## src/rtl/std_fifo_stream_out.sv

```systemverilog
// Read-side adapter for std_fifo_sync: issues FIFO reads, tracks in-flight
// words and presents them as a valid/ready stream from a small ring buffer.
module std_fifo_stream_out #(
  parameter int DW     = 8,
  parameter int RD_LAT = 1,
  parameter int BUFD   = RD_LAT + 1,
  parameter int CW     = $clog2(BUFD + 1)
) (
  input  logic          clk,
  input  logic          reset_synced,
  input  logic          clear,
  output logic          fifo_rd_en,
  input  logic          fifo_rd_empty,
  input  logic [DW-1:0] fifo_rd_dout,
  output logic          m_valid,
  input  logic          m_ready,
  output logic [DW-1:0] m_data,
  output logic [CW-1:0] level
);

  localparam int PW = (BUFD > 2) ? $clog2(BUFD) : 1;

  logic [DW-1:0]     mem [BUFD];
  logic [PW-1:0]     wptr, rptr;
  logic [CW-1:0]     occ;
  logic [RD_LAT-1:0] pipe;
  logic [CW:0]       infl;
  logic [CW:0]       demand;
  logic              cap, pop;

  function automatic logic [PW-1:0] next_ptr(input logic [PW-1:0] p);
    return (p == PW'(BUFD - 1)) ? '0 : p + 1'b1;
  endfunction

  always_comb begin
    infl = '0;
    for (int unsigned i = 0; i < RD_LAT; i++) begin
      infl = infl + (CW+1)'(pipe[i]);
    end
  end

  assign cap     = pipe[RD_LAT-1];
  assign m_valid = (occ != '0);
  assign pop     = m_valid & m_ready;
  assign m_data  = mem[rptr];
  assign level   = occ;

  // Counting the word being popped this cycle as already gone keeps the
  // pipeline full under m_ready=1; pop <= occ so the subtraction never wraps.
  assign demand     = {1'b0, occ} + infl - (CW+1)'(pop);
  assign fifo_rd_en = reset_synced & ~clear & ~fifo_rd_empty &
                      (demand < (CW+1)'(BUFD));

  always_ff @(posedge clk or negedge reset_synced) begin
    if (!reset_synced) begin
      pipe <= '0;
      occ  <= '0;
      wptr <= '0;
      rptr <= '0;
      for (int unsigned i = 0; i < BUFD; i++) begin
        mem[i] <= '0;
      end
    end else if (clear) begin
      pipe <= '0;
      occ  <= '0;
      wptr <= '0;
      rptr <= '0;
    end else begin
      pipe[0] <= fifo_rd_en;
      for (int unsigned i = 1; i < RD_LAT; i++) begin
        pipe[i] <= pipe[i-1];
      end
      if (cap) begin
        mem[wptr] <= fifo_rd_dout;
        wptr      <= next_ptr(wptr);
      end
      if (pop) begin
        rptr <= next_ptr(rptr);
      end
      case ({cap, pop})
        2'b10:   occ <= occ + 1'b1;
        2'b01:   occ <= occ - 1'b1;
        default: occ <= occ;
      endcase
    end
  end

endmodule

```

## config.mk

```make
export PLATFORM = asap7
export DESIGN_NAME = std_fifo_stream_out
export DESIGN_NICKNAME = d
export VERILOG_FILES = /design/src/rtl/std_fifo_stream_out.sv
export SDC_FILE = /design/constraint.sdc
export NUM_CORES = 1
export LEC_CHECK = 0
export BUFFER_PORTS_ARGS = -buffer_cell BUFx4_ASAP7_75t_R
export CORE_AREA = 1.5 1.5 8.4 8.6
export CORNER = TC
export DETAILED_ROUTE_END_ITERATION = 7
export DIE_AREA = 0 0 9.9 10.1
export SYNTH_ARGS = -nofsm -noshare
export SYNTH_HDL_FRONTEND = slang
export SYNTH_SLANG_ARGS = --single-unit
```

## constraint.sdc

```tcl
# times in ps, capacitances in fF
create_clock -name clk -period 279 [get_ports clk]
set_input_delay 41.85 -clock clk [delete_from_list [all_inputs] [get_ports clk]]
set_output_delay 41.85 -clock clk [all_outputs]
set_load 1 [all_outputs]
```

After elaboration in Yosys (flattened, before gate mapping)
Cells that the tools add are included.
{ "op_classes": {"n_mux": 15, "addsub": 6, "bitwise_logic": 8, "magnitude_cmp": 4, "n_eq_ne": 2, "n_reduce_logical": 6} }
{ "ops": {"columns": ["cell", "n"], "rows": [
  ["2-to-1 mux 8 bit", 4],
  ["bitwise mux 16 bit", 1],
  ["demux 8 bit (select 1 bit)", 1],
  ["2-to-1 mux 1 bit", 7],
  ["nonzero test 2 bit", 3],
  ["AND 1 bit", 4],
  ["greater-or-equal comparator 2 bit, second input constant", 2],
  ["inverter 1 -> 2 bit", 2],
  ["one-hot mux 2 bit (2 select lines)", 1],
  ["adder 2 x 1 -> 3 bit", 1],
  ["< comparator 3 x 2 -> 1 bit, second input constant", 1],
  ["nonzero test 3 bit", 1],
  ["subtractor 3 x 1 -> 3 bit", 1],
  ["adder 1 bit, second input constant", 2],
  ["adder 2 x 1 -> 2 bit, second input constant", 1],
  ["== test 2 x 1 -> 1 bit, second input constant", 1],
  ["== test 2 bit, second input constant", 1],
  ["< comparator 2 x 1 -> 1 bit, second input constant", 1],
  ["2-to-1 mux 2 bit", 1],
  ["inverter 1 bit", 2],
  ["AND reduction 2 bit", 1],
  ["subtractor 2 x 1 -> 2 bit, second input constant", 1],
  ["logical AND 1 bit", 1]
]} }
{ "word_totals": {"out_inout_bits": 12, "inputBits": 13, "register_bits": 21} }

Logic depth before layout (Yosys ltp)
Gate-level depths: netlist of run 1.
{ "depth": {"depth_word": 6, "ltp_mapped": 5, "ltp_nobuf": 3} }

Worst setup path after synthesis of run 1
Ideal clock, no wire load.
{ "synth_timing": {"path_kind": "register to register", "start": "reg pipe, in the netlist cap", "end": "reg mem[2] (netlist bit)", "synth_period_minus_slack_ps": 209.0, "stages_incl_launch_ff": 6, "arrival_ps": 190.3, "setup_time_ps": 18.8, "slack_ps": 70.0, "n_path_buf": 2, "required_ps": 260.2, "cell_sequence": "DFFASRHQNx1 -> OR3x1 -> BUFx6f -> BUFx6f -> NAND2x1 -> OA21x2"} }
{ "synth_via": {"elab_chain_len": 1} }
{ "synth_rtl": {"columns": ["item", "line", "rtl"], "rows": [
  ["from (decl)", "26", "logic [RD_LAT-1:0] pipe;"],
  ["from (signal, indexed assignment)", "71", "pipe[i] <= pipe[i-1];"],
  ["AND reduction 2 bit (no line)", null, null],
  ["to (signal, indexed assignment)", "74", "mem[wptr] <= fifo_rd_dout;"],
  ["to (decl)", "23", "logic [DW-1:0] mem [BUFD];"]
]} }
No other way between the ends.
A chain may end at the register's enable or synchronous reset.

Worst setup path in the final report of run 1
{ "layout_timing": {"start": "reg occ[1], in the netlist level[1]", "end": "out fifo_rd_en"} }
{ "layout_via": {"elab_chain_len": 5, "word_cells_on_any_way": 6} }
{ "layout_rtl": {"columns": ["item", "line", "rtl"], "rows": [
  ["from (decl)", "25", "logic [CW-1:0] occ;"],
  ["from (signal assigned)", "81", "2'b10: occ <= occ + 1'b1;"],
  ["from (signal assigned)", "82", "2'b01: occ <= occ - 1'b1;"],
  ["branches (longest 2 deep; another with adder 2 x 1 -> 3 bit)", null, null],
  ["subtractor 3 x 1 -> 3 bit *", "50", "assign demand = {1'b0, occ} + infl - (CW+1)'(pop);"],
  ["< comparator 3 x 2 -> 1 bit *", "52", "(demand < (CW+1)'(BUFD));"],
  ["AND 1 bit *", "51", "assign fifo_rd_en = reset_synced & ~clear & ~fifo_rd_empty &"],
  ["to (decl)", "12", "output logic fifo_rd_en,"]
]} }
Every way passes the cells marked *.

==> results of run 1 <==
[metal layers]
metal	share of wire	vias to the layer above	global-route usage
M6	0	0	0
M3	0.48	48	0.0755
M7	0	-	0
M5	0.037	0	0.0162
M2	0.41	646	0.0820
M1	-	460	-
M4	0.065	14	0.0173
[report_power, final]
part / leakage, nW / internal (mW) / switching [mW]
registers: 3.61 / 0.0902 / 0.0107
logic: 12.2 / 0.0453 / 0.0274
clock network: 0.273 / 0.0147 / 0.0266
total: 16.1 / 0.150 / 0.0646
[synthesized netlist by cell type]
library cell / count / share of area
OR3x1: 1 / 0.0054
OR2x2: 1 / 0.0054
AND3x1: 9 / 0.049
NAND2x1: 20 / 0.11
BUFx2: 5 / 0.023
OAI21x1: 1 / 0.0072
OA21x2: 18 / 0.11
AND2x2: 2 / 0.011
XOR2x2: 1 / 0.0099
AND4x1: 1 / 0.0063
OR4x2: 1 / 0.0072
AOI21x1: 1 / 0.0072
NOR2x1: 2 / 0.011
DFFASRHQNx1: 21 / 0.49
AO21x1: 10 / 0.054
BUFx6f: 2 / 0.018
TIEHIx1: 1 / 0.0027
AO21x2: 1 / 0.0063
OA211x2: 1 / 0.0072
INVx1: 20 / 0.054
[worst max path at each step]
| stage | start | depth (start not counted) | to | slack (ps) |
|---|---|---|---|---|
| 2_1_floorplan | cap | 5 | mem[2] | 70 |
| 3_3_place_gp | cap | 4 | fifo_rd_en | 50 |
| 3_5_place_dp | cap | 4 | fifo_rd_en | 47 |
| 4_1_cts | cap | 4 | fifo_rd_en | 0.2 |
| 5_1_grt | level[1] | 4 | fifo_rd_en | 0.5 |
| 6_report | level[1] | 4 | fifo_rd_en | 8 |
[per-stage QoR]
stage          hold WS [ps]  std cells  power (mW)  utilization  cell area [sq um]
2_1_floorplan          20.7        139       0.150            -               17.0
3_3_place_gp           54.0        210       0.174        0.445               20.6
3_5_place_dp           54.4        210       0.175        0.445               20.6
4_1_cts                10.8        217       0.216        0.457               21.2
5_1_grt                9.99        222       0.223        0.466               21.6
6_report               12.0        222       0.215        0.466               21.6
[layout make-up]
| type | count | area (sq um) |
|---|---|---|
| fillers | 249 | 24.7 |
| flip-flops and latches | 21 | 7.96 |
| multi-input cells | 70 | 6.60 |
| repair buffers | 36 | 3.48 |
| well taps | 50 | 1.46 |
| tie cells | 21 | 0.919 |
| inverters | 20 | 0.875 |
| clock buffers | 4 | 0.292 |
[registers in the layout, indices dropped and copies added (netlist names)]
| signal | flops |
|---|---|
| rptr | 1 |
| wptr | 1 |
| cap | 1 |
| mem | 16 |
| level | 2 |
[placed cells by master, fill, tap and decap left out, types with 2 or more instances in the layout]
cell and n:
BUFx3 11, AND3x1 9, BUFx4 24, TIEHIx1 21, NOR2x1 2, INVx1 20
NAND2x1 20, AND2x2 2, AO21x1 10, BUFx2 5, OA21x2 18, DFFASRHQNx1 21
[cells by family (layout without fill, tap and decap cells)]
logic type | Yosys count | after routing | synth area share
AOI/OAI and AO/OA | 32 | 32 | 0.196
xor gates and xnor gates | 1 | 1 | 0.00994
buffers and inverters | 27 | 60 | 0.0949
DFF | 21 | 21 | 0.493
other | 1 | 21 | 0.00271
and+or+nand+nor | 37 | 37 | 0.203
[repair_timing]
action	CTS	global route
hold buffers	1	0
endpoints found under the hold margin	21	0
pin swaps	1	1
endpoints found under the setup margin	1	9
setup buffers	2	5
resized for setup	0	0
==> reports/qor.yml, run 1 <==
run_status:
  outcome: "finished clean"
layout:
  syn_to_final_growth_pct: 33.8
  drive_gt1_frac: 0.378
  nets: 186
  diodes: 0
pwr:
  vdd_drop_max_mv: 1.98
  power.leakage_nw: 16.1
  power_density_nw_per_um2: 9950
detailed_routing:
  vias_per_cell: 5.26
  wl_m2_um: 131
  wl_m3_um: 156
  via_count: 1168
  drtAntennaViolNets: 0
  wl_um: 322
  drtPass1Iterations: 2
  drc: 0
  drtIter0Drc: 2
  wl_m4_um: 21
  routedWlPerCell_um: 1.45
sta:
  fin_setup_tns_ps: 0
  timing.final.ws_setup_ps: 7.54
  slew_headroom: 0.794
  rsz0062_at_grt: "false"
  worstMarginPinSlew_ps: 65.8
  hold_viol_final: 0
  slew_viol_final: 0
  fmax_mhz: 3680
  period_minus_slack_ps: 271
  min_period_over_period: 0.973
  skew_ps: 3.65
  setup_viol: 0
synth:
  synth_seq_area_share: 0.493
  synthesis.area_sq_um: 16.1
  ys_ff_latch: 21
  yosysWarnings: 1
  avgSynthCellArea_sq_um: 0.136
  synth_cells: 119
  synth_cell_types: 20
die:
  die_w_um: 9.90
  core-area_sq_um: 46.3
  die_h_um: 10.1
  num_io_pins: 25
  rows: 25
  dieArea_sq_um: 100
  initial_core_util: 0.349
setup_path:
  critPathCaptureType: "output port"
  path_buf_inv: 1
  cp_top_family: "flip-flops"
  cpPeakStageDelay_ps: 74
  path_max_fanout: 4
  reg2regPathDepth: 6
  startpoint_type: "flip-flop"
  r2r_start: "cap"
  reg2reg_to: "mem[2]"
  reg2reg_slack_ps: 39
  worstPathRequired_ps: 237
  crit_arrival_ps: 230
  cp_slowest_cell: "DFFASRHQNx1"
  crit_type: "reg2out"
  crit_path_cell_trace: "OA21x2 -> AO21x1 -> AND4x1 -> BUFx4"
cts:
  clockRootBuffer: "BUFx2"
  cts.clk_slew.worst_paths_ps: 35
  clkLatencyLatePin_ps: 47
  cts_tree: "built"
  cts_buffers: 3
  clock_path_buffers: 2
  cts.htree.levels: 1
  cts.sinks: 21
placement:
  port_buffers: 24
  place_congestion: 0.485
  pre_cts_slack_ps: 46.9
  dp_hpwl_um: 222
grt:
  track_usage: 0.0390
  grt_start_max_net_pins: 23
  overflow: 0
  grt_pass1_wl_um: 498
  grt_pass1_vias: 1082
job:
  max_cap_violations: 0
hold_path:
  hold_path.class: "in2async"
(Power assumes the default switching activity.)
==> inputs of run 2 (changes only) <==
--- a/config.mk
+++ b/config.mk
@@ -6,10 +6,10 @@
 export NUM_CORES = 1
 export LEC_CHECK = 0
 export BUFFER_PORTS_ARGS = -buffer_cell BUFx4_ASAP7_75t_R
-export CORE_AREA = 1.5 1.5 8.4 8.6
+export CORE_AREA = 1.5 1.5 7.2 10.2
 export CORNER = TC
 export DETAILED_ROUTE_END_ITERATION = 7
-export DIE_AREA = 0 0 9.9 10.1
+export DIE_AREA = 0 0 8.7 11.7
 export SYNTH_ARGS = -nofsm -noshare
 export SYNTH_HDL_FRONTEND = slang
 export SYNTH_SLANG_ARGS = --single-unit
==> constraint.sdc (replaced) <==
# times in ps, capacitances in fF
create_clock -name clk -period 300 [get_ports clk]
set_input_delay 45 -clock clk [delete_from_list [all_inputs] [get_ports clk]]
set_output_delay 45 -clock clk [all_outputs]
set_load 1 [all_outputs]
==> run 2 against run 1 <==
Compared with the run above:
- global-route usage decreased by 0.093 points
- clock-buffer cell count unchanged
- routed wire length decreased by 2.8%
- design area decreased by 1.1%
- die area increased by 1.8%
- critical path depth unchanged
- critical endpoint unchanged
- highest routed layer unchanged
==> reports/qor.yml, run 2 (same netlist as run 1, synthesis figures left out) <==
grt:
  overflow: 0  # unchanged
  grt_start_max_net_pins: 23  # unchanged
  grt_pass1_vias: 1109  # +2.5%
  grt_pass1_wl_um: 515  # +3.4%
  track_usage: 0.0381  # -0.000926
layout:
  top_register: "mem"
  fillers: 266  # +6.8%
  final_common_cell: "BUFx4"
  drive_gt1_frac: 0.352  # -0.0264
  syn_to_final_growth_pct: 32.2
  largest_reg_flops: 16  # unchanged
  nets: 179  # -3.8%
  diodes: 0  # unchanged
  layout_common_cells: "23 x BUFx4, 21 x DFFASRHQNx1, 21 x TIEHIx1, 20 x INVx1, 20 x NAND2x1"
  register_area_sq_um: 7.96  # unchanged
  multi_input_area_sq_um: 6.60  # unchanged
  layout.cells.non_filler: 227  # +2.3%
sta:
  fmax_mhz: 3450
  skew_ps: 4.47  # +0.815 ps
  period_minus_slack_ps: 290
  worstMarginPinSlew_ps: 141  # +75.5 ps
  slew_viol_final: 0  # unchanged
  setup_viol: 0  # unchanged
  min_period_over_period: 0.967
  fin_setup_tns_ps: 0  # unchanged
  whs_ps: 14.5  # +2.45 ps
  rsz0062_at_grt: "false"
  slew_headroom: 0.558  # -0.236
  hold_viol_final: 0  # unchanged
pwr:
  vdd_drop_max_mv: 3.46  # +75%
  sequentialPowerShare: 0.473  # +0.003
  p_int_mw: 0.139  # -7.6%
  swShare: 0.301  # +0.000590
  p_sw_mw: 0.0599  # -7.3%
  power_density_nw_per_um2: 9310  # -6.4%
  clkPwrFrac: 0.195  # +0.003
  power.leakage_nw: 14.8  # -7.9%
  combPwrFrac: 0.332  # -0.006
hold_path:
  hold_path.class: "in2async"
die:
  rows: 31  # +24%
  die_h_um: 11.7  # +16%
  num_io_pins: 25  # unchanged
  core-area_sq_um: 47.5  # +2.5%
  dieArea_sq_um: 102  # +1.8%
  die_w_um: 8.70  # -12%
  initial_core_util: 0.340  # -0.00857
detailed_routing:
  via_count: 1109  # -5.1%
  drtIter0Drc: 41  # +39
  vias_per_cell: 4.89  # -7.1%
  drc: 0  # unchanged
  drtPass1Iterations: 2  # unchanged
  routedWlPerCell_um: 1.38  # -4.9%
  wl_um: 313  # -2.8%
  drtAntennaViolNets: 0  # unchanged
setup_path:
  path_max_fanout: 7  # +3
  crit_arrival_ps: 245  # +16 ps
  worstPathRequired_ps: 255  # +18 ps
  startpoint_type: "flip-flop"
  critPathCaptureType: "output port"
  crit_type: "reg2out"
cts:
  cts.clk_slew.worst_paths_ps: 37  # about the same
  clkLatencyLatePin_ps: 47  # about the same
  cts_tree: "built"
  cts.sinks: 21  # unchanged
  clock_path_buffers: 2  # unchanged
  cts_buffers: 3  # unchanged
  clockRootBuffer: "BUFx2"
  cts.htree.levels: 1  # unchanged
run_status:
  outcome: "finished clean"
placement:
  place_congestion: 0.495  # +2.0%
  port_buffers: 24  # unchanged
  dp_hpwl_um: 237  # +6.5%
  place_inst: 220  # +4.8%
job:
  max_cap_violations: 0  # unchanged
run 2: changes by cell type in the layout (fill, tap and decap cells not counted):
cell / before / now
BUFx3: 11 / 4
BUFx4: 24 / 23
BUFx4f: 0 / 1
run 2: worst paths after layout:
kind | startpoint | to | slack (ps) | cells past startpoint
max | cap | fifo_rd_en | 10 | 4
min | reset_synced | rptr | 14 | 2
max reg2reg | cap | mem[6] | 49 | 3
min reg2reg | mem[5] | mem[5] | 68 | 2
max in group asynchronous | reset_synced | mem[3] | 266 | 2
min in group clk | fifo_rd_dout[5] | mem[5] | 22 | 2
run 2: timing repair:
item,CTS,global route
hold buffers,0,1
gates resized for setup,0,1
hold endpoints to repair,0,3
setup buffers,0,2
endpoints found under the setup margin,0,1
run 2: through the flow:
stage                     area [sq um]  total power [mW]  utilization  worst slack (ps)
after global placement            20.8             0.162        0.438              65.8
final                             21.3             0.199        0.450              9.83
after CTS                         21.1             0.200        0.444              2.68
after floorplan                   17.0             0.139            -              91.0
after global routing              21.3             0.206        0.450              3.42
after detailed placement          20.8             0.163        0.438              57.0
run 2: power by group through the flow:
stage | combinational (mW) | sequential, mW | clock, mW
after floorplan | 0.0441 | 0.0952 | 0
after global placement | 0.0655 | 0.0964 | 0
after detailed placement | 0.0664 | 0.0965 | 0
after CTS | 0.0666 | 0.0942 | 0.0392
after global routing | 0.0698 | 0.0949 | 0.0410
final | 0.0660 | 0.0940 | 0.0387
run 2: critical path, stage by stage (launching register included):
cell	delay, ps
DFFASRHQNx1	86
OA21x2	33
AO21x1	19
AND4x1	39
BUFx4f	21
run 2: cell type report:
class | count | area share
Tap cell | 62 | 0.0847
Timing Repair Buffer | 29 | 0.135
Clock buffer | 4 | 0.0137
Sequential cell | 21 | 0.373
Inverter | 20 | 0.0410
Tie cell | 21 | 0.0430
Multi-Input combinational cell | 70 | 0.309
run 2: layer usage:
metal	up-vias	wire, um	share of wire	global-route usage
M4	11	30	0.096	0.0182
M6	0	0	0	0
M1	446	-	-	-
M5	0	12	0.038	0.0140
M2	610	112	0.36	0.0744
M3	42	158	0.50	0.0785
M7	-	0	0	0
==> inputs of run 3 (changes only) <==
--- a/config.mk
+++ b/config.mk
@@ -10,6 +10,7 @@
 export CORNER = TC
 export DETAILED_ROUTE_END_ITERATION = 7
 export DIE_AREA = 0 0 8.7 11.7
+export GPL_TIMING_DRIVEN = 0
 export SYNTH_ARGS = -nofsm -noshare
 export SYNTH_HDL_FRONTEND = slang
 export SYNTH_SLANG_ARGS = --single-unit
==> constraint.sdc (replaced) <==
# times in ps, capacitances in fF
create_clock -name clk -period 370 [get_ports clk]
set_input_delay 55.5 -clock clk [delete_from_list [all_inputs] [get_ports clk]]
set_output_delay 55.5 -clock clk [all_outputs]
set_load 1 [all_outputs]
==> run 3 against run 2 <==
Compared with the run above:
- register-to-register slack improved by 82 ps
- cell count rose by 0.44%
- sequential cell count did not move
- clock skew fell by 0.84 ps
- clock-buffer cell count did not move
- global-route usage barely moved
==> reports/qor.yml, run 3 (same netlist as run 1, synthesis figures left out) <==
run_status:
  outcome: "finished clean"
setup_path:
  cpPeakStageDelay_ps: 60  # -26 ps
  reg2reg_to: "mem[10]"
  path_buf_inv: 3  # +2
  reg2reg_slack_ps: 131  # +82 ps
  crit_path_cell_trace: "BUFx2 -> BUFx2 -> NAND2x1 -> OA21x2 -> BUFx4"
  reg2regPathDepth: 3  # unchanged
  cp_num_cells: 5  # +1
  path_max_fanout: 10  # +3
  crit_type: "reg2out"
  critPathCaptureType: "output port"
  r2r_start: "cap"
  crit_arrival_ps: 251  # +6 ps
  startpoint_type: "flip-flop"
  cp_top_family: "buffers and inverters"
  cp_slowest_cell: "DFFASRHQNx1"
  cp_common_cell: "BUFx2"
  worstPathRequired_ps: 315  # +59 ps
sta:
  rsz0062_at_grt: "false"
  whs_ps: 10.0  # -4.43 ps
  fin_setup_tns_ps: 0  # unchanged
  worstMarginPinSlew_ps: 80.1  # -61.3 ps
  slew_viol_final: 0  # unchanged
  skew_ps: 3.62  # -0.844 ps
  min_period_over_period: 0.829
  setup_viol: 0  # unchanged
  slew_headroom: 0.750  # +0.192
  fmax_mhz: 3260
  period_minus_slack_ps: 307
  hold_viol_final: 0  # unchanged
detailed_routing:
  routedWlPerCell_um: 1.36  # -1.4%
  drtIter0Drc: 12  # -71%
  drtPass1Iterations: 2  # unchanged
  wl_um: 310  # -0.96%
  drc: 0  # unchanged
  drtAntennaViolNets: 0  # unchanged
  vias_per_cell: 4.88  # about the same
  via_count: 1113  # +0.36%
cts:
  hold_buffers: 0  # unchanged
  cts_setup_buffers: 0  # unchanged
  cts_tree: "built"
  clkLatencyLatePin_ps: 47  # about the same
  cts.clk_slew.worst_paths_ps: 35  # about the same
  clockRootBuffer: "BUFx2"
  clock_path_buffers: 2  # unchanged
  cts.sinks: 21  # unchanged
  cts_buffers: 3  # unchanged
  cts.htree.levels: 1  # unchanged
  cts_resized: 0  # unchanged
layout:
  largest_reg_flops: 16  # unchanged
  diodes: 0  # unchanged
  drive_gt1_frac: 0.355  # +0.00391
  multi_input_area_sq_um: 6.60  # unchanged
  final_common_cell: "BUFx4"
  register_area_sq_um: 7.96  # unchanged
  fillers: 270  # +1.5%
  utilization: 0.452  # +0.00246
  syn_to_final_growth_pct: 33.0
  layout_common_cells: "23 x BUFx4, 21 x DFFASRHQNx1, 21 x TIEHIx1, 20 x INVx1, 20 x NAND2x1"
  nets: 180  # +0.56%
  top_register: "mem"
placement:
  place_congestion: 0.491  # -0.81%
  dp_hpwl_um: 229  # -3.1%
  port_buffers: 23  # -4.2%
grt:
  overflow: 0  # unchanged
  grt_pass1_vias: 1076  # -3.0%
  grt_start_max_net_pins: 23  # unchanged
  track_usage: 0.0379  # -0.000214
  grt_pass1_wl_um: 505  # -1.9%
die:
  initial_core_util: 0.340  # unchanged
  die_h_um: 11.7  # unchanged
  die_w_um: 8.70  # unchanged
  num_io_pins: 25  # unchanged
  core-area_sq_um: 47.5  # unchanged
  rows: 31  # unchanged
  dieArea_sq_um: 102  # unchanged
hold_path:
  hold_path.class: "in2async"
pwr:
  power_density_nw_per_um2: 7480  # -20%
  power.leakage_nw: 15.2  # +2.8%
  vdd_drop_max_mv: 2.81  # -19%
job:
  max_cap_violations: 0  # unchanged
==> run 3: changes by cell type in the layout (fill, tap and decap cells not counted) <==
| cell | delta |
|---|---|
| BUFx2 | +4 |
| BUFx6f | +2 |
| BUFx4f | -1 |
| BUFx3 | -4 |
==> run 3: how the worst max path moves through the flow <==
| stage | start | to | slack [ps] |
|---|---|---|---|
| floorplan | rptr | m_data[3] | 155 |
| global placement | rptr | m_data[3] | 119 |
| detailed placement | rptr | m_data[3] | 119 |
| CTS | rptr | m_data[3] | 60 |
| global route | rptr | m_data[4] | 52 |
| finish | rptr | m_data[4] | 63 |
==> run 3: through the flow <==
step,setup WS (ps),std cells,cell area [sq um],power (mW)
final,63.4,228,21.5,0.160
after detailed placement,119,224,21.2,0.132
after floorplan,155,139,17.0,0.113
after global routing,52.4,228,21.5,0.166
after CTS,60.4,228,21.5,0.162
after global placement,119,224,21.2,0.131
==> run 3: routing by layer <==
layer | global-route usage | wire length, um | vias to the layer above
M7 | 0 | 0 | -
M6 | 0 | 0 | 0
M5 | 0.0136 | 10 | 2
M4 | 0.0190 | 31 | 12
M3 | 0.0767 | 150 | 53
M2 | 0.0751 | 118 | 598
M1 | - | - | 448
==> run 3: area by class of cell <==
cell class / instances / share of cell area
clock buffers: 4 / 0.0136
multi-input cells: 70 / 0.308
flip-flops and latches: 21 / 0.371
well taps: 62 / 0.0842
plain buffers: 7 / 0.0306
inverters: 20 / 0.0408
tie cells: 21 / 0.0428
repair buffers: 23 / 0.109
==> run 3: power by group <==
group          internal, mW  switching [mW]
logic                0.0333          0.0201
clock network        0.0111          0.0199
registers            0.0680         0.00799
total                 0.112          0.0480
